`src/rtl/usb_pkg.sv`:
```
// Shared USB link-layer definitions: PIDs, ULPI TXCMD prefix, CRC16 constants
// and the transmit engine state encoding.
package usb_pkg;

    localparam logic [3:0] PID_OUT   = 4'h1;
    localparam logic [3:0] PID_IN    = 4'h9;
    localparam logic [3:0] PID_SETUP = 4'hD;
    localparam logic [3:0] PID_DATA0 = 4'h3;
    localparam logic [3:0] PID_DATA1 = 4'hB;
    localparam logic [3:0] PID_DATA2 = 4'h7;
    localparam logic [3:0] PID_MDATA = 4'hF;
    localparam logic [3:0] PID_ACK   = 4'h2;
    localparam logic [3:0] PID_NAK   = 4'hA;
    localparam logic [3:0] PID_STALL = 4'hE;

    localparam logic [1:0] TXCMD_PREFIX = 2'b01;

    localparam logic [15:0] CRC16_POLY     = 16'hA001;
    localparam logic [15:0] CRC16_INIT     = 16'hFFFF;
    localparam logic [15:0] CRC16_RESIDUAL = 16'hB001;

    typedef enum logic [2:0] {
        STATE_IDLE,
        STATE_WAIT_BUS,
        STATE_CMD,
        STATE_DATA,
        STATE_CRC_LO,
        STATE_CRC_HI,
        STATE_STOP,
        STATE_ABORT
    } state_t;

    function automatic logic [7:0] txcmd(input logic [3:0] pid);
        return {TXCMD_PREFIX, 2'b00, pid};
    endfunction

    function automatic logic is_data_pid(input logic [3:0] pid);
        return pid[1:0] == 2'b11;
    endfunction

endpackage

```
`src/rtl/ulpi_tx_engine_if.sv`:
```
// Protocol-FSM side of the ULPI transmit engine: packet request,
// payload byte stream and completion status.
interface ulpi_tx_engine_if;

    logic       tx_start;
    logic [3:0] tx_pid;
    logic       tx_zlp;
    logic       pl_valid;
    logic [7:0] pl_data;
    logic       pl_last;
    logic       pl_ready;
    logic       tx_busy;
    logic       tx_done;
    logic       tx_aborted;

    modport master (
        output tx_start, tx_pid, tx_zlp,
        output pl_valid, pl_data, pl_last,
        input  pl_ready, tx_busy, tx_done, tx_aborted
    );

    modport slave (
        input  tx_start, tx_pid, tx_zlp,
        input  pl_valid, pl_data, pl_last,
        output pl_ready, tx_busy, tx_done, tx_aborted
    );

endinterface

```
`src/rtl/usb_crc16.sv`:
```
// Combinational USB CRC16 step over one byte, LSB first (reflected form).
// The CRC register itself lives in the instantiating block.
module usb_crc16
    import usb_pkg::*;
(
    input  logic [15:0] crc,
    input  logic [7:0]  data,
    output logic [15:0] crc_next
);

    always_comb begin
        crc_next = crc;
        for (int i = 0; i < 8; i++) begin
            if (crc_next[0] ^ data[i])
                crc_next = (crc_next >> 1) ^ CRC16_POLY;
            else
                crc_next = crc_next >> 1;
        end
    end

endmodule

```
`src/rtl/ulpi_tx_engine.sv`:
```
// Link-side ULPI transmit engine: TXCMD, NXT-paced payload, CRC16 and STP
// generation for one USB packet per tx_start.
module ulpi_tx_engine
    import usb_pkg::*;
#(
    parameter int MAX_LEN = 64
) (
    input  logic       CLKOUT,
    input  logic       RESET,
    input  logic       DIR,
    input  logic       NXT,
    output logic       STP,
    output logic [7:0] data_out,
    ulpi_tx_engine_if.slave tx
);

    localparam int CW = $clog2(MAX_LEN + 1);
    localparam logic [CW-1:0] CNT_MAX = CW'(MAX_LEN);

    state_t        state, state_n;
    logic [3:0]    pid_r;
    logic          zlp_r;
    logic [7:0]    cur;
    logic          cur_last;
    logic [15:0]   crc, crc_n, crc_upd;
    logic [CW-1:0] cnt, cnt_inc;
    logic [7:0]    dout_n;
    logic          ready, crc_en, phy_abort, underrun, accept;

    usb_crc16 u_crc (
        .crc      (crc),
        .data     (cur),
        .crc_next (crc_upd)
    );

    assign accept      = (state == STATE_IDLE) && tx.tx_start;
    assign cnt_inc     = (cnt == CNT_MAX) ? cnt : cnt + CW'(1);
    assign tx.pl_ready = ready;

    always_ff @(posedge CLKOUT or negedge RESET) begin
        if (!RESET) state <= STATE_IDLE;
        else        state <= state_n;
    end

    always_comb begin
        state_n   = state;
        ready     = 1'b0;
        crc_en    = 1'b0;
        phy_abort = 1'b0;
        unique case (state)
            STATE_IDLE:
                if (tx.tx_start) state_n = STATE_WAIT_BUS;
            STATE_WAIT_BUS:
                if (!DIR && !NXT) state_n = STATE_CMD;
            STATE_CMD:
                if (DIR && NXT) begin
                    phy_abort = 1'b1;
                    state_n   = STATE_IDLE;
                end else if (DIR) begin
                    state_n = STATE_WAIT_BUS;
                end else if (NXT) begin
                    if (!is_data_pid(pid_r)) begin
                        state_n = STATE_STOP;
                    end else if (zlp_r) begin
                        state_n = STATE_CRC_LO;
                    end else begin
                        ready   = 1'b1;
                        state_n = STATE_DATA;
                    end
                end
            STATE_DATA:
                if (DIR) begin
                    phy_abort = 1'b1;
                    state_n   = STATE_IDLE;
                end else if (NXT) begin
                    crc_en = 1'b1;
                    if (cur_last) state_n = STATE_CRC_LO;
                    else          ready   = 1'b1;
                end
            STATE_CRC_LO, STATE_CRC_HI:
                if (DIR) begin
                    phy_abort = 1'b1;
                    state_n   = STATE_IDLE;
                end else if (NXT) begin
                    state_n = (state == STATE_CRC_LO) ? STATE_CRC_HI
                                                      : STATE_STOP;
                end
            STATE_STOP, STATE_ABORT:
                state_n = STATE_IDLE;
            default:
                state_n = STATE_IDLE;
        endcase

        // A requested byte that is missing, or a payload that would exceed
        // MAX_LEN, becomes a ULPI packet abort instead of a truncated packet.
        underrun = ready && (!tx.pl_valid ||
                             (cnt_inc == CNT_MAX && !tx.pl_last));
        if (underrun) state_n = STATE_ABORT;

        if (accept)      crc_n = CRC16_INIT;
        else if (crc_en) crc_n = crc_upd;
        else             crc_n = crc;

        dout_n = 8'h00;
        unique case (state_n)
            STATE_CMD:    dout_n = txcmd(pid_r);
            STATE_DATA:   dout_n = ready ? tx.pl_data : cur;
            STATE_CRC_LO: dout_n = ~crc_n[7:0];
            STATE_CRC_HI: dout_n = ~crc_n[15:8];
            STATE_ABORT:  dout_n = 8'hFF;
            default:      dout_n = 8'h00;
        endcase
    end

    always_ff @(posedge CLKOUT or negedge RESET) begin
        if (!RESET) begin
            pid_r         <= '0;
            zlp_r         <= 1'b0;
            cur           <= '0;
            cur_last      <= 1'b0;
            crc           <= CRC16_INIT;
            cnt           <= '0;
            STP           <= 1'b0;
            data_out      <= 8'h00;
            tx.tx_busy    <= 1'b0;
            tx.tx_done    <= 1'b0;
            tx.tx_aborted <= 1'b0;
        end else begin
            crc           <= crc_n;
            data_out      <= dout_n;
            STP           <= (state_n == STATE_STOP) ||
                             (state_n == STATE_ABORT);
            tx.tx_busy    <= state_n != STATE_IDLE;
            tx.tx_done    <= state_n == STATE_STOP;
            tx.tx_aborted <= phy_abort || (state_n == STATE_ABORT);
            if (accept) begin
                pid_r <= tx.tx_pid;
                zlp_r <= tx.tx_zlp;
                cnt   <= '0;
            end
            if (ready) begin
                cur      <= tx.pl_data;
                cur_last <= tx.pl_last;
                cnt      <= cnt_inc;
            end
        end
    end

endmodule

```
`src/flat_wrapper.sv`:
```
// flat-port wrapper written by rule: the top's interface ports become plain ports
module ulpi_tx_engine_flat import usb_pkg::*;
#(
    parameter int MAX_LEN = 64
)
  (CLKOUT, RESET, DIR, NXT, STP, data_out, tx_tx_start, tx_tx_pid, tx_tx_zlp, tx_pl_valid, tx_pl_data, tx_pl_last, tx_pl_ready, tx_tx_busy, tx_tx_done, tx_tx_aborted);
  ulpi_tx_engine_if tx_i ();
  input  logic CLKOUT;
  input  logic RESET;
  input  logic DIR;
  input  logic NXT;
  output logic STP;
  output logic [7:0] data_out;
  input wire logic [$bits(tx_i.tx_start)-1:0] tx_tx_start;
  input wire logic [$bits(tx_i.tx_pid)-1:0] tx_tx_pid;
  input wire logic [$bits(tx_i.tx_zlp)-1:0] tx_tx_zlp;
  input wire logic [$bits(tx_i.pl_valid)-1:0] tx_pl_valid;
  input wire logic [$bits(tx_i.pl_data)-1:0] tx_pl_data;
  input wire logic [$bits(tx_i.pl_last)-1:0] tx_pl_last;
  output wire logic [$bits(tx_i.pl_ready)-1:0] tx_pl_ready;
  output wire logic [$bits(tx_i.tx_busy)-1:0] tx_tx_busy;
  output wire logic [$bits(tx_i.tx_done)-1:0] tx_tx_done;
  output wire logic [$bits(tx_i.tx_aborted)-1:0] tx_tx_aborted;
  assign tx_i.tx_start = tx_tx_start;
  assign tx_i.tx_pid = tx_tx_pid;
  assign tx_i.tx_zlp = tx_tx_zlp;
  assign tx_i.pl_valid = tx_pl_valid;
  assign tx_i.pl_data = tx_pl_data;
  assign tx_i.pl_last = tx_pl_last;
  assign tx_pl_ready = tx_i.pl_ready;
  assign tx_tx_busy = tx_i.tx_busy;
  assign tx_tx_done = tx_i.tx_done;
  assign tx_tx_aborted = tx_i.tx_aborted;
  ulpi_tx_engine #(.MAX_LEN(MAX_LEN)) u_core (.CLKOUT(CLKOUT), .RESET(RESET), .DIR(DIR), .NXT(NXT), .STP(STP), .data_out(data_out), .tx(tx_i));
endmodule
```
`config.mk`:
```
export PLATFORM = asap7
export DESIGN_NAME = ulpi_tx_engine_flat
export DESIGN_NICKNAME = d
export VERILOG_FILES = /design/src/rtl/usb_pkg.sv /design/src/rtl/ulpi_tx_engine_if.sv /design/src/rtl/usb_crc16.sv /design/src/rtl/ulpi_tx_engine.sv /design/src/flat_wrapper.sv
export SDC_FILE = /design/constraint.sdc
export NUM_CORES = 1
export LEC_CHECK = 0
export ABC_AREA = 1
export ABC_CLOCK_PERIOD_IN_PS = 705
export BUFFER_PORTS_ARGS = -buffer_cell BUFx2_ASAP7_75t_R
export CAP_MARGIN = 20
export CORE_AREA = 1 1 12.8 13
export CORNER = BC
export DETAILED_ROUTE_END_ITERATION = 10
export DIE_AREA = 0 0 13.8 14
export PLACE_DENSITY = 0.56
export SETUP_SLACK_MARGIN = 10.0
export SLEW_MARGIN = 20
export SYNTH_ARGS = -nofsm -noshare
export SYNTH_HDL_FRONTEND = slang
export SYNTH_SLANG_ARGS = --single-unit
```
`constraint.sdc`:
```
# times in ps, capacitances in fF
create_clock -name CLKOUT -period 705 [get_ports CLKOUT]
set_input_delay 105.75 -clock CLKOUT [delete_from_list [all_inputs] [get_ports CLKOUT]]
set_output_delay 105.75 -clock CLKOUT [all_outputs]
set_load 10 [all_outputs]
```
`asap7_excerpts/config.mk`:
```
# Some lines of asap7/config.mk
# The design's config.mk overrides what is set with ?=.
export DONT_USE_CELLS          = *x1p*_ASAP7* *xp*_ASAP7*
export DONT_USE_CELLS          += SDF* ICG*
export PLACE_DENSITY ?= 0.60
export MIN_ROUTING_LAYER       ?= M2
export MIN_CLK_ROUTING_LAYER   ?= M4
export MAX_ROUTING_LAYER       ?= M7
```
`asap7_excerpts/tech.lef`:
```
# Some lines of asap7/lef/asap7_tech_1x_201209.lef
LAYER M2
  TYPE ROUTING ;
  DIRECTION HORIZONTAL ;
  WIDTH 0.018 ;
  PITCH 0.045 0.036 ;
END M2
LAYER M3
  TYPE ROUTING ;
  DIRECTION VERTICAL ;
  PITCH 0.036 ;
  WIDTH 0.018 ;
END M3
LAYER M4
  TYPE ROUTING ;
  DIRECTION HORIZONTAL ;
  PITCH 0.048 ;
  WIDTH 0.024 ;
END M4
LAYER M5
  TYPE ROUTING ;
  DIRECTION VERTICAL ;
  PITCH 0.048 ;
  WIDTH 0.024 ;
END M5
LAYER M6
  TYPE ROUTING ;
  DIRECTION HORIZONTAL ;
  PITCH 0.064 ;
  WIDTH 0.032 ;
END M6
LAYER M7
  TYPE ROUTING ;
  DIRECTION VERTICAL ;
  PITCH 0.064 ;
  WIDTH 0.032 ;
  TYPE ROUTING ;
  DIRECTION VERTICAL ;
END M7
# Some lines of asap7/lef/asap7sc7p5t_28_R_1x_220121a.lef
SITE asap7sc7p5t
  CLASS CORE ;
  SIZE 0.054 BY 0.270 ;
END asap7sc7p5t
```
`asap7_excerpts/setRC.tcl`:
```
# Some lines of asap7/setRC.tcl
# kohm/um and fF/um, for estimates until the routed wires are extracted.
set_layer_rc -layer M2 -resistance 4.62311E-02 -capacitance 1.84542E-01
set_layer_rc -layer M3 -resistance 3.63251E-02 -capacitance 1.53955E-01
set_layer_rc -layer M4 -resistance 2.03083E-02 -capacitance 1.89434E-01
set_layer_rc -layer M5 -resistance 1.93005E-02 -capacitance 1.71593E-01
set_layer_rc -layer M6 -resistance 1.18619E-02 -capacitance 1.76146E-01
set_layer_rc -layer M7 -resistance 1.25311E-02 -capacitance 1.47030E-01
set_wire_rc -signal -resistance 3.23151E-02 -capacitance 1.73323E-01
set_wire_rc -clock -resistance 5.13971E-02 -capacitance 1.44549E-01
```
`asap7_excerpts/cells.lib`:
```
/* An excerpt, not the whole library; the values are those that the flow read. Cells: for some kinds
   of gate, the type with the most total area after synthesis of the first run. Some cells of the
   worst setup path after synthesis of the first run are included. Delay tables are given for some
   arcs of that path. All files have the units and conditions of the first. Everything else is left
   out. */
/* asap7/lib/NLDM/asap7sc7p5t_AO_RVT_FF_nldm_211120.lib.gz */
library (asap7sc7p5t_AO_RVT_FF_nldm_211120) {
  delay_model : table_lookup;
  capacitive_load_unit (1,ff);
  leakage_power_unit : "1pW";
  time_unit : "1ps";
  voltage_unit : "1V";
  nom_temperature : 0;
  nom_voltage : 0.77;
  operating_conditions (PVT_0P77V_0C) {
    process : 1;
    temperature : 0;
    voltage : 0.77;
  }
  cell (AO21x1_ASAP7_75t_R) {
    area : 0.08748;
    leakage_power () {
      value : 82.0151;
    }
    pin (Y) {
      direction : output;
      function : "(A1 * A2) + (B)";
    }
    pin (A1) {
      direction : input;
      capacitance : 0.620008;
    }
    pin (A2) {
      direction : input;
      capacitance : 0.634173;
    }
    pin (B) {
      direction : input;
      capacitance : 0.634463;
    }
  }
}
/* asap7/lib/NLDM/asap7sc7p5t_SIMPLE_RVT_FF_nldm_211120.lib.gz */
library (asap7sc7p5t_SIMPLE_RVT_FF_nldm_250407) {
  lu_table_template (delay_template_7x7) {
    variable_1 : input_net_transition;
    variable_2 : total_output_net_capacitance;
  }
  cell (NAND2x2_ASAP7_75t_R) {
    area : 0.1458;
    pin (Y) {
      direction : output;
      function : "(!A) + (!B)";
      timing () {
        related_pin : "A";
        timing_sense : negative_unate;
        timing_type : combinational;
        cell_rise (delay_template_7x7) {
          index_1 ("5, 10, 20, 40, 80, 160, 320");
          index_2 ("1.44, 2.88, 5.76, 11.52, 23.04, 46.08, 92.16");
          values ( \
            "7.70223, 9.71987, 13.6363, 21.3366, 36.6264, 67.135, 128.084", \
            "9.34862, 11.3785, 15.3199, 23.0438, 38.3531, 68.8662, 129.848", \
            "12.2252, 14.6549, 18.7669, 26.515, 41.8539, 72.3806, 133.367", \
            "16.3774, 19.5022, 24.8643, 33.517, 48.88, 79.4439, 140.475", \
            "22.4811, 26.5498, 33.5988, 44.9362, 62.9085, 93.5507, 154.657", \
            "31.7285, 37.1278, 46.3945, 61.2255, 84.9883, 121.485, 183.076", \
            "46.8582, 53.7978, 65.5195, 85.1937, 116.415, 164.683, 238.864" \
          );
        }
      }
    }
    pin (A) {
      direction : input;
      capacitance : 2.09909;
    }
    pin (B) {
      direction : input;
      capacitance : 2.22176;
    }
  }
  cell (NOR2x1_ASAP7_75t_R) {
    area : 0.08748;
    pin (Y) {
      direction : output;
      function : "(!A * !B)";
      timing () {
        related_pin : "B";
        timing_sense : negative_unate;
        timing_type : combinational;
        cell_fall (delay_template_7x7) {
          index_1 ("5, 10, 20, 40, 80, 160, 320");
          index_2 ("0.72, 1.44, 2.88, 5.76, 11.52, 23.04, 46.08");
          values ( \
            "5.76459, 7.58798, 11.061, 17.8188, 31.1867, 57.8425, 111.108", \
            "7.09374, 9.07232, 12.5792, 19.3799, 32.7821, 59.4597, 112.744", \
            "8.81029, 11.4265, 15.6103, 22.5113, 35.9617, 62.696, 115.993", \
            "11.1162, 14.5169, 20.0074, 28.5541, 42.3803, 69.1332, 122.453", \
            "14.1667, 18.6409, 25.8586, 37.1815, 54.4579, 82.1005, 135.469", \
            "18.2503, 24.149, 33.5791, 48.4299, 71.3225, 106.142, 161.47", \
            "23.5388, 31.4111, 43.8414, 63.4648, 93.5587, 139.744, 209.659" \
          );
        }
      }
    }
    pin (A) {
      direction : input;
      capacitance : 1.08944;
    }
    pin (B) {
      direction : input;
      capacitance : 1.10419;
    }
  }
  cell (XOR2x2_ASAP7_75t_R) {
    area : 0.16038;
    cell_leakage_power : 157.72;
    leakage_power () {
      value : 157.72;
    }
    pin (Y) {
      direction : output;
      function : "(A * !B) + (!A * B)";
    }
    pin (A) {
      direction : input;
      capacitance : 0.995826;
    }
    pin (B) {
      direction : input;
      capacitance : 1.08174;
    }
  }
}
/* asap7/lib/NLDM/asap7sc7p5t_SEQ_RVT_FF_nldm_220123.lib */
library (asap7sc7p5t_SEQ_RVT_FF_nldm_220123) {
  cell (DFFASRHQNx1_ASAP7_75t_R) {
    area : 0.37908;
    leakage_power () {
      value : 190.671;
    }
    pin (QN) {
      direction : output;
      function : "IQN";
    }
    pin (CLK) {
      direction : input;
      capacitance : 0.503152;
    }
    pin (D) {
      direction : input;
      capacitance : 0.623429;
    }
    pin (RESETN) {
      direction : input;
      capacitance : 0.802909;
    }
    pin (SETN) {
      direction : input;
      capacitance : 1.16446;
    }
    ff (IQN,IQNN) {
      clear : "!SETN";
      clocked_on : "CLK";
      next_state : "!D";
      preset : "!RESETN";
    }
  }
}
```
# --- The excerpt's cells in the synthesized netlist of the first run ---
synth_cells_by_type:
  columns: ["cell", "n", "total_area_um2"]
  rows:
  - ["DFFASRHQNx1", 52, 19.712]
  - ["XOR2x2", 23, 3.689]
  - ["AO21x1", 41, 3.587]
  - ["NOR2x1", 28, 2.449]
  - ["NAND2x2", 4, 0.583]
  - ["other types (26)", 200, 17.336]
  - ["all cells", 348, 47.356]

# --- Slew, load and delay along the worst setup path after synthesis of the first run ---
# No wires, ideal clock.
synth_launch:
  kind: "in2out"
  port_arrival_ps: 105.8
synth_path_arcs:
  columns: ["cell", "arc", "edge_in_out", "in_slew_ps", "fanout", "load_cap_fF", "arc_delay_ps"]
  rows:
  - ["INVx2", "A to Y", "fall to rise", 0.0, 6, 4.72, 7.7]
  - ["NOR2x1", "B to Y", "rise to fall", 14.5, 4, 4.56, 17.9]
  - ["NAND2x2", "A to Y", "fall to rise", 26.4, 10, 8.41, 24.4]
  - ["NOR2x2", "B to Y", "rise to fall", 33.2, 1, 1.32, 10.2]
  - ["INVx2", "A to Y", "fall to rise", 11.9, 3, 3.28, 9.6]
  - ["NAND2x2", "B to Y", "rise to fall", 12.5, 8, 8.40, 14.6]
  - ["BUFx2", "A to Y", "fall to fall", 25.9, 10, 15.76, 37.5]
synth_path_end:
  arrival_time_ps: 227.7
  t_required_ps: 599.2
  path_slack_ps: 371.5

==> results of run 1 <==
state kept, by name (all words and copies together), names as in the netlist:
| register | count |
|---|---|
| u_core.crc | 16 |
| u_core.cur | 8 |
| u_core.data_out | 8 |
| u_core.cnt | 7 |
| u_core.pid_r | 4 |
| u_core.state | 3 |
| u_core.STP | 1 |
| u_core.cur_last | 1 |
| u_core.tx.tx_aborted | 1 |
| u_core.tx.tx_busy | 1 |
| u_core.tx.tx_done | 1 |
| u_core.zlp_r | 1 |
worst min path at each step:
stage,startpoint,end,slack [ps],depth (start not counted)
after floorplan,u_core.cnt[5],u_core.cnt[5],42,1
after global placement,u_core.cnt[5],u_core.cnt[5],43,1
after detailed placement,u_core.cnt[5],u_core.cnt[5],44,1
after CTS,u_core.cnt[5],u_core.cnt[5],45,1
after global routing,u_core.cnt[5],u_core.cnt[5],47,1
final,u_core.cnt[5],u_core.cnt[5],44,1
critical path, stage by stage:
cell and delay (ps):
BUFx2 15, INVx2 13, NOR2x1 20, NAND2x2 28, NOR2x2 11, INVx2 10
NAND2x2 31, BUFx2 39
metal layers:
layer / global-route usage [%] / vias to the layer above / share of wire (%)
M3: 12.0 / 104 / 49
M2: 13.6 / 1734 / 42
M7: 0 / - / 0
M1: - / 1217 / -
M6: 0 / 0 / 0
M4: 1.71 / 20 / 6.1
M5: 1.81 / 0 / 2.9
cell usage in the layout (no fill, tap or decap):
master	instances
INVx2	2
BUFx2	33
NAND3x1	5
NOR2x2	2
AOI22x1	1
AOI21x1	10
AND2x2	16
DFFASRHQNx1	52
BUFx4	5
NOR2x1	28
AND4x1	4
INVx1	55
AND3x1	8
XOR2x2	23
AOI211x1	1
INVx3	3
AO32x1	5
AO21x1	41
AND3x4	1
OR4x1	2
XNOR2x2	5
OA21x2	13
NAND2x2	4
NOR3x1	1
NAND2x1	36
AO22x1	1
OAI21x1	16
OR2x2	3
TIEHIx1	52
OR3x1	2
BUFx12	1
kinds of logic (layout without fill, tap and decap cells):
family | after synthesis | in the layout | share of synthesized area (%)
flops | 52 | 52 | 41.6
other cells | 1 | 52 | 0.0924
simple gates | 112 | 112 | 22.8
xor+xnor | 28 | 28 | 9.48
compound gates | 88 | 88 | 19.0
buf+inv | 67 | 99 | 7.05
per-stage QoR:
stage                     instance area, um^2  power [uW]  cells
final                                    54.7         755    519
after global routing                     54.7         784    519
after CTS                                54.7         759    519
after detailed placement                 53.8         693    511
after global placement                   53.8         691    511
after floorplan                          49.6         645    399
area by class of cell:
class,count,area [um^2]
multi-input cells,228,24.3
fillers,724,85.1
inverters,59,2.67
clock inverters,1,0.0729
flip-flops and latches,52,19.7
repair buffers,32,2.33
tie cells,52,2.27
well taps,88,2.57
clock buffers,7,0.816
power by group:
group	internal, uW	total [uW]	switching (uW)
Sequential	158	192	33.9
Combinational	237	497	260
Clock	29.3	65.6	36.4
Total	424	755	330
==> flow_summary.ini, run 1 <==
[critical_path]
rr_worst_depth = 7
crit_end = tx_pl_ready
worstPathRequired_ps = 599
path_class = in -> out
end_kind = output pin
crit_arrival_ps = 277
crit_path_start = NXT
reg2reg_to = u_core.data_out[2]
crit_fanout = 26
startpoint_type = input pin
r2r_slack_ps = 384
crit-reg2reg-launch = u_core.state[2]

[global_routing]
overflow = 0
grt_pass1_vias = 2979
grt_max_degree = 53
grt_first_pass_wirelength_um = 1460
track_usage_pct = 5.98

[timing]
whs_ps = 44.4
finalSetupViolations = 0
period_share_pct = 54.4
setup_slack_ps = 322
hold_viol_final = 0
max_slew_margin_pct = 38.7
fin_worst_skew_ps = 3.17
finalSetupTns_ps = 0
final.min_clock_period_ps = 383
rsz0062_at_grt = false
tightest_slew_ps = 196
max_freq_mhz = 2610
slew_viol_final = 0

[route]
drtPass1Iterations = 3
routed_via_density = 5.92
wl_um = 907
drtIter0Drc = 82
m2_length_um = 385
route.m3.wl_um = 440
ant_nets = 0
drc_errors = 0
post_drt_wl_per_cell_um = 1.75
route.m4.wl_um = 55
vias = 3075

[floorplan]
die_area_um2 = 193
fp.dieW_um = 13.8
std_cell_rows = 44
start_util_pct = 33.9
io_pins = 33
core_um2 = 140
die_h_um = 14

[cts]
htreeDepth = 2
post-cts-setup-buffer-count = 0
cts_buffers = 5
root_buffer = BUFx4
clock_latency_ps = 45
clk_pin_slew_ps = 22
cts.path.max_buffers = 2
clkSinkCount = 52
cts-hold-fix-buffers = 0
tritoncts = built
cts-resized-gates = 0

[synthesis]
synth.area.top_cells = DFFASRHQNx1, XOR2x2, AO21x1
synth_common_cells = INVx1, DFFASRHQNx1, AO21x1, NAND2x1, NOR2x1
synth_warnings = 1
synth.distinct_cells = 31
synth_top_area_share_pct = 41.6
synth.avg_cell_area_um2 = 0.136
synthFlopType = DFFASRHQNx1
syn_area_um2 = 47.4
yosys_register_bits = 52
syn_inst = 348
async_flop_share_pct = 100
synth.most_common_cell = INVx1
yosysSeqAreaShare_pct = 41.6
yosys.area.top_type = DFFASRHQNx1

[final_layout]
post-route-util_pct = 39.1
area_growth_pct = 15.5
antenna_cells = 0
nets = 450
drive_above_1_share_pct = 25.8

[power]
p_leak_uw = 0.0292
ir_drop_v = 0.00267
power.density_nw_per_um2 = 13800

[placement]
portBuffers = 32
gp_congestion = 0.540
place_ws_ps = 321
hpwl_um = 670

[outcome]
status = completed

[min_path]
hold_class = reg -> reg

[job]
max_cap_viol_count = 0
No activity file was read; power rests on OpenSTA's default activity.
==> run 2, diff against run 1 <==
--- a/config.mk
+++ b/config.mk
@@ -6,7 +6,7 @@
 export NUM_CORES = 1
 export LEC_CHECK = 0
 export ABC_AREA = 1
-export ABC_CLOCK_PERIOD_IN_PS = 705
+export ABC_CLOCK_PERIOD_IN_PS = 373
 export BUFFER_PORTS_ARGS = -buffer_cell BUFx2_ASAP7_75t_R
 export CAP_MARGIN = 20
 export CORE_AREA = 1 1 12.8 13
==> constraint.sdc (replaced) <==
# times in ps, capacitances in fF
create_clock -name CLKOUT -period 373 [get_ports CLKOUT]
set_input_delay 55.95 -clock CLKOUT [delete_from_list [all_inputs] [get_ports CLKOUT]]
set_output_delay 55.95 -clock CLKOUT [all_outputs]
set_load 10 [all_outputs]
==> flow_summary.ini, run 2 (synthesis results as in run 1) <==
[outcome]
status = completed

[placement]
portBuffers = 32
hpwl_um = 673
gp_congestion = 0.539

[cts]
post-cts-setup-buffer-count = 0
tritoncts = built
clock_latency_ps = 46
root_buffer = BUFx4
clkSinkCount = 52
htreeDepth = 2
cts-hold-fix-buffers = 0
cts.path.max_buffers = 2
cts_buffers = 5
cts-resized-gates = 0
clk_pin_slew_ps = 23

[global_routing]
grt_max_degree = 53
grt_pass1_vias = 2920
track_usage_pct = 5.98
overflow = 0
grt_first_pass_wirelength_um = 1450

[critical_path]
worst_path_most_repeated_cell = NAND2x2
slowest_stage = DFFASRHQNx1
startpoint_type = flip-flop
path_depth = 8
critPathMaxStageDelay_ps = 63
crit_arrival_ps = 270
worstPathRequired_ps = 317
crit-reg2reg-launch = u_core.state[0]
critical_path.top_delay_family = buffers and inverters
crit_fanout = 25
cp_cell_sequence = INVx3 > AND3x4 > NAND2x2 > NOR2x2 > INVx2 > NAND2x2 > BUFx3 > BUFx2
rr_worst_depth = 8
end_kind = output pin
cp.buffers_inverters = 4
path_class = reg -> out
crit_path_start = u_core.state[0]
crit_end = tx_pl_ready
r2r_slack_ps = 95
reg2reg_to = u_core.data_out[0]

[power]
ir_drop_v = 0.00502
p_comb_share_pct = 66.3
power.density_nw_per_um2 = 25900
power_uw = 1420
netSwitchingFraction_pct = 44.2
pwr-share-seq_pct = 25.5
power_switching_uw = 629
power.share.clock_pct = 8.1
p_int_uw = 795
p_leak_uw = 0.0294

[route]
routed_via_density = 5.85
vias = 3047
ant_nets = 0
post_drt_wl_per_cell_um = 1.75
drtIter0Drc = 43
wl_um = 910
drtPass1Iterations = 3
drc_errors = 0

[timing]
max_slew_margin_pct = 36.0
fin_worst_skew_ps = 4.06
period_share_pct = 87.4
hold_viol_final = 0
max_freq_mhz = 3070
finalSetupTns_ps = 0
slew_viol_final = 0
finalSetupViolations = 0
rsz0062_at_grt = false
final.min_clock_period_ps = 326
tightest_slew_ps = 205

[final_layout]
layout_commonest_cell = INVx1
drive_above_1_share_pct = 26.1
largest_reg_flops = 16
final_cell_mix = INVx1, DFFASRHQNx1, TIEHIx1, AO21x1, NAND2x1
fill_cells = 734
nets = 453
antenna_cells = 0
area_growth_pct = 15.9
top_regs = u_core.crc (16), u_core.cur (8), u_core.data_out (8)
largest_register = u_core.crc

[floorplan]
io_pins = 33
std_cell_rows = 44
start_util_pct = 33.9
fp.dieW_um = 13.8
core_um2 = 140
die_area_um2 = 193
die_h_um = 14

[job]
max_cap_viol_count = 0

[min_path]
min_from = tx_pl_last
hold_class = in -> reg
run 2: layout make-up:
type,count,area [um^2],area share (%)
Tap cell,88,2.57,4.68
Multi-Input combinational cell,228,24.3,44.2
Clock buffer,6,0.685,1.25
Timing Repair Buffer,35,2.60,4.73
Tie cell,52,2.27,4.15
Clock inverter,1,0.102,0.186
Sequential cell,52,19.7,35.9
Inverter,59,2.67,4.86
run 2: stage by stage:
step / utilization (%) / hold WS [ps] / instance area (um^2) / cells / setup WS [ps]
floorplan: - / 30.2 / 49.6 / 399 / 116
global placement: 38.7 / 43.3 / 54.1 / 514 / 85.6
detailed placement: 38.7 / 43.8 / 54.1 / 514 / 83.0
CTS: 39.2 / 19.8 / 54.9 / 521 / 46.5
global route: 39.2 / 18.5 / 54.9 / 521 / 35.6
finish: 39.2 / 20.4 / 54.9 / 521 / 47.2
run 2: routing by layer:
| layer | vias up | track usage [%] | wire, um |
|---|---|---|---|
| M3 | 80 | 11.9 | 435 |
| M2 | 1725 | 13.9 | 409 |
| M4 | 20 | 1.61 | 40 |
| M5 | 0 | 1.66 | 25 |
| M1 | 1222 | - | - |
| M6 | 0 | 0 | 0 |
| M7 | - | 0 | 0 |
run 2: worst min-delay path by stage:
stage	endpoint	slack [ps]	cells after the start
floorplan	u_core.crc[0]	30	0
global placement	u_core.cnt[5]	43	1
detailed placement	u_core.cnt[5]	44	1
CTS	u_core.pid_r[0]	20	2
global route	u_core.pid_r[1]	18	2
finish	u_core.cur_last	20	2
run 2: power groups by stage:
| stage | Combinational, uW | Sequential (uW) | Clock (uW) |
|---|---|---|---|
| global placement | 939 | 370 | 0 |
| finish | 944 | 363 | 116 |
| CTS | 946 | 364 | 119 |
| floorplan | 860 | 359 | 0 |
| global route | 985 | 369 | 125 |
| detailed placement | 943 | 371 | 0 |
==> run 3, diff against run 2 <==
--- a/config.mk
+++ b/config.mk
@@ -5,14 +5,13 @@
 export SDC_FILE = /design/constraint.sdc
 export NUM_CORES = 1
 export LEC_CHECK = 0
-export ABC_AREA = 1
 export ABC_CLOCK_PERIOD_IN_PS = 373
 export BUFFER_PORTS_ARGS = -buffer_cell BUFx2_ASAP7_75t_R
 export CAP_MARGIN = 20
-export CORE_AREA = 1 1 12.8 13
+export CORE_AREA = 1 1 12.7 12.9
 export CORNER = BC
 export DETAILED_ROUTE_END_ITERATION = 10
-export DIE_AREA = 0 0 13.8 14
+export DIE_AREA = 0 0 13.7 13.9
 export PLACE_DENSITY = 0.56
 export SETUP_SLACK_MARGIN = 10.0
 export SLEW_MARGIN = 20
==> flow_summary.ini, run 3 <==
[cts]
cts_buffers = 5
clkSinkCount = 52
post-cts-setup-buffer-count = 0
clock_latency_ps = 45
root_buffer = BUFx4
cts.path.max_buffers = 2
cts-resized-gates = 0
tritoncts = built
htreeDepth = 2
cts-hold-fix-buffers = 0
clk_pin_slew_ps = 22

[job]
max_cap_viol_count = 0

[floorplan]
io_pins = 33
die_h_um = 13.9
die_area_um2 = 190
core_um2 = 135
std_cell_rows = 43
start_util_pct = 34.2
fp.dieW_um = 13.7

[power]
pwr-share-seq_pct = 32.9
p_int_uw = 677
power.density_nw_per_um2 = 21400
power.share.clock_pct = 10.5
p_leak_uw = 0.0283
ir_drop_v = 0.00542
power_switching_uw = 461
netSwitchingFraction_pct = 40.5
p_comb_share_pct = 56.6

[critical_path]
crit_fanout = 27
crit-reg2reg-launch = u_core.state[2]
rr_worst_depth = 7
cp_cell_sequence = INVx3 > AND5x1 > AOI22x1 > BUFx3 > INVx2 > BUFx2
startpoint_type = flip-flop
end_kind = output pin
worstPathRequired_ps = 317
path_class = reg -> out
critPathMaxStageDelay_ps = 69
crit_arrival_ps = 282
slowest_stage = DFFASRHQNx1
r2r_slack_ps = 90
reg2reg_to = u_core.data_out[0]

[synthesis]
synth.avg_cell_area_um2 = 0.146
async_flop_share_pct = 100
synth.most_common_cell = DFFASRHQNx1
synth.distinct_cells = 38
syn_inst = 317
synth_common_cells = DFFASRHQNx1, NAND2x1, AO21x1, INVx1, OA21x2
yosys_register_bits = 52
synthFlopType = DFFASRHQNx1
yosysSeqAreaShare_pct = 42.5
syn_area_um2 = 46.4
synth_top_area_share_pct = 42.5
synth.area.top_cells = DFFASRHQNx1, NAND2x1, XNOR2x2
synth_warnings = 1
yosys.area.top_type = DFFASRHQNx1

[final_layout]
antenna_cells = 0
top_regs = u_core.crc (16), u_core.cur (8), u_core.data_out (8)
nets = 416
drive_above_1_share_pct = 33.8
largest_register = u_core.crc
largest_reg_flops = 16
final_cell_mix = DFFASRHQNx1, TIEHIx1, NAND2x1, BUFx2, AO21x1
area_growth_pct = 14.9
post-route-util_pct = 39.4

[timing]
max_freq_mhz = 2960
final.min_clock_period_ps = 338
tightest_slew_ps = 209
slew_viol_final = 0
rsz0062_at_grt = false
finalSetupTns_ps = 0
hold_viol_final = 0
finalSetupViolations = 0
fin_worst_skew_ps = 2.88
period_share_pct = 90.5
max_slew_margin_pct = 34.6

[route]
m2_length_um = 394
drc_errors = 0
vias = 3131
post_drt_wl_per_cell_um = 1.92
wl_um = 927
drtIter0Drc = 179
route.m3.wl_um = 454
route.m4.wl_um = 53
routed_via_density = 6.48
ant_nets = 0
drtPass1Iterations = 3

[placement]
hpwl_um = 658
portBuffers = 32
gp_congestion = 0.520

[outcome]
status = completed

[min_path]
min_from = tx_tx_pid[2]
hold_class = in -> reg
hold_end = u_core.pid_r[2]
hold_depth = 2

[global_routing]
grt_pass1_vias = 2858
track_usage_pct = 6.09
overflow = 0
grt_first_pass_wirelength_um = 1470
grt_max_degree = 53
-- run 3: worst max-delay path: cells and delay by family (launching register included) --
kind | cells | cell delay (ps)
buffers and inverters | 4 | 111
flip-flops | 1 | 69
AND/OR/NAND/NOR | 1 | 37
AO/OA/AOI/OAI | 1 | 12
-- run 3: metrics by stage --
step / cells / instance area (um^2) / hold slack, ps / setup WS [ps] / power [uW]
3_5_place_dp: 475 / 52.5 / 42.8 / 83.1 / 1030
2_1_floorplan: 368 / 48.6 / 30.2 / 94.2 / 962
6_report: 483 / 53.3 / 21.3 / 35.4 / 1140
4_1_cts: 483 / 53.3 / 20.0 / 35.5 / 1140
5_1_grt: 483 / 53.3 / 19.0 / 25.5 / 1180
3_3_place_gp: 475 / 52.5 / 42.7 / 85.8 / 1020
-- run 3: worst max path at each step --
stage                    startpoint  depth (start not counted)                  to  slack (ps)
floorplan                       DIR                          9  u_core.data_out[0]          94
global placement                DIR                          7         tx_pl_ready          86
detailed placement              DIR                          7         tx_pl_ready          83
CTS                 u_core.state[1]                          6         tx_pl_ready          35
global route        u_core.state[1]                          6         tx_pl_ready          26
finish              u_core.state[1]                          6         tx_pl_ready          35
-- run 3: power groups by stage --
stage | registers, uW | logic, uW | clock network (uW)
final | 374 | 644 | 120
after floorplan | 357 | 605 | 0
after global placement | 381 | 644 | 0
after global routing | 381 | 668 | 128
after CTS | 375 | 646 | 123
after detailed placement | 381 | 644 | 0
-- run 3: area by class of cell --
class / count / area (um^2)
clock buffer: 7 / 0.758
fill: 668 / 82.1
multi-input combinational: 219 / 23.8
inverter: 29 / 1.37
timing repair buffer: 37 / 2.77
sequential: 52 / 19.7
tie: 52 / 2.27
clock inverter: 1 / 0.0875
tap: 86 / 2.51
-- run 3: metal layers --
metal	track usage (%)	share of wire, %	vias to the layer above
M1	-	-	1188
M3	11.8	49	122
M5	1.96	2.8	0
M4	1.78	5.7	26
M6	0	0	0
M2	14.3	43	1795
M7	0	0	-
-- run 3: cells by family (layout without fill, tap and decap cells) --
kind of cell,count (synthesis),in the layout,synth area share (%)
and+or+nand+nor,108,108,21.9
AOI/OAI and AO/OA,87,87,21.2
DFF,52,52,42.5
buffers and inverters,45,74,6.04
xor gates and xnor gates,24,24,8.30
other,1,52,0.0943
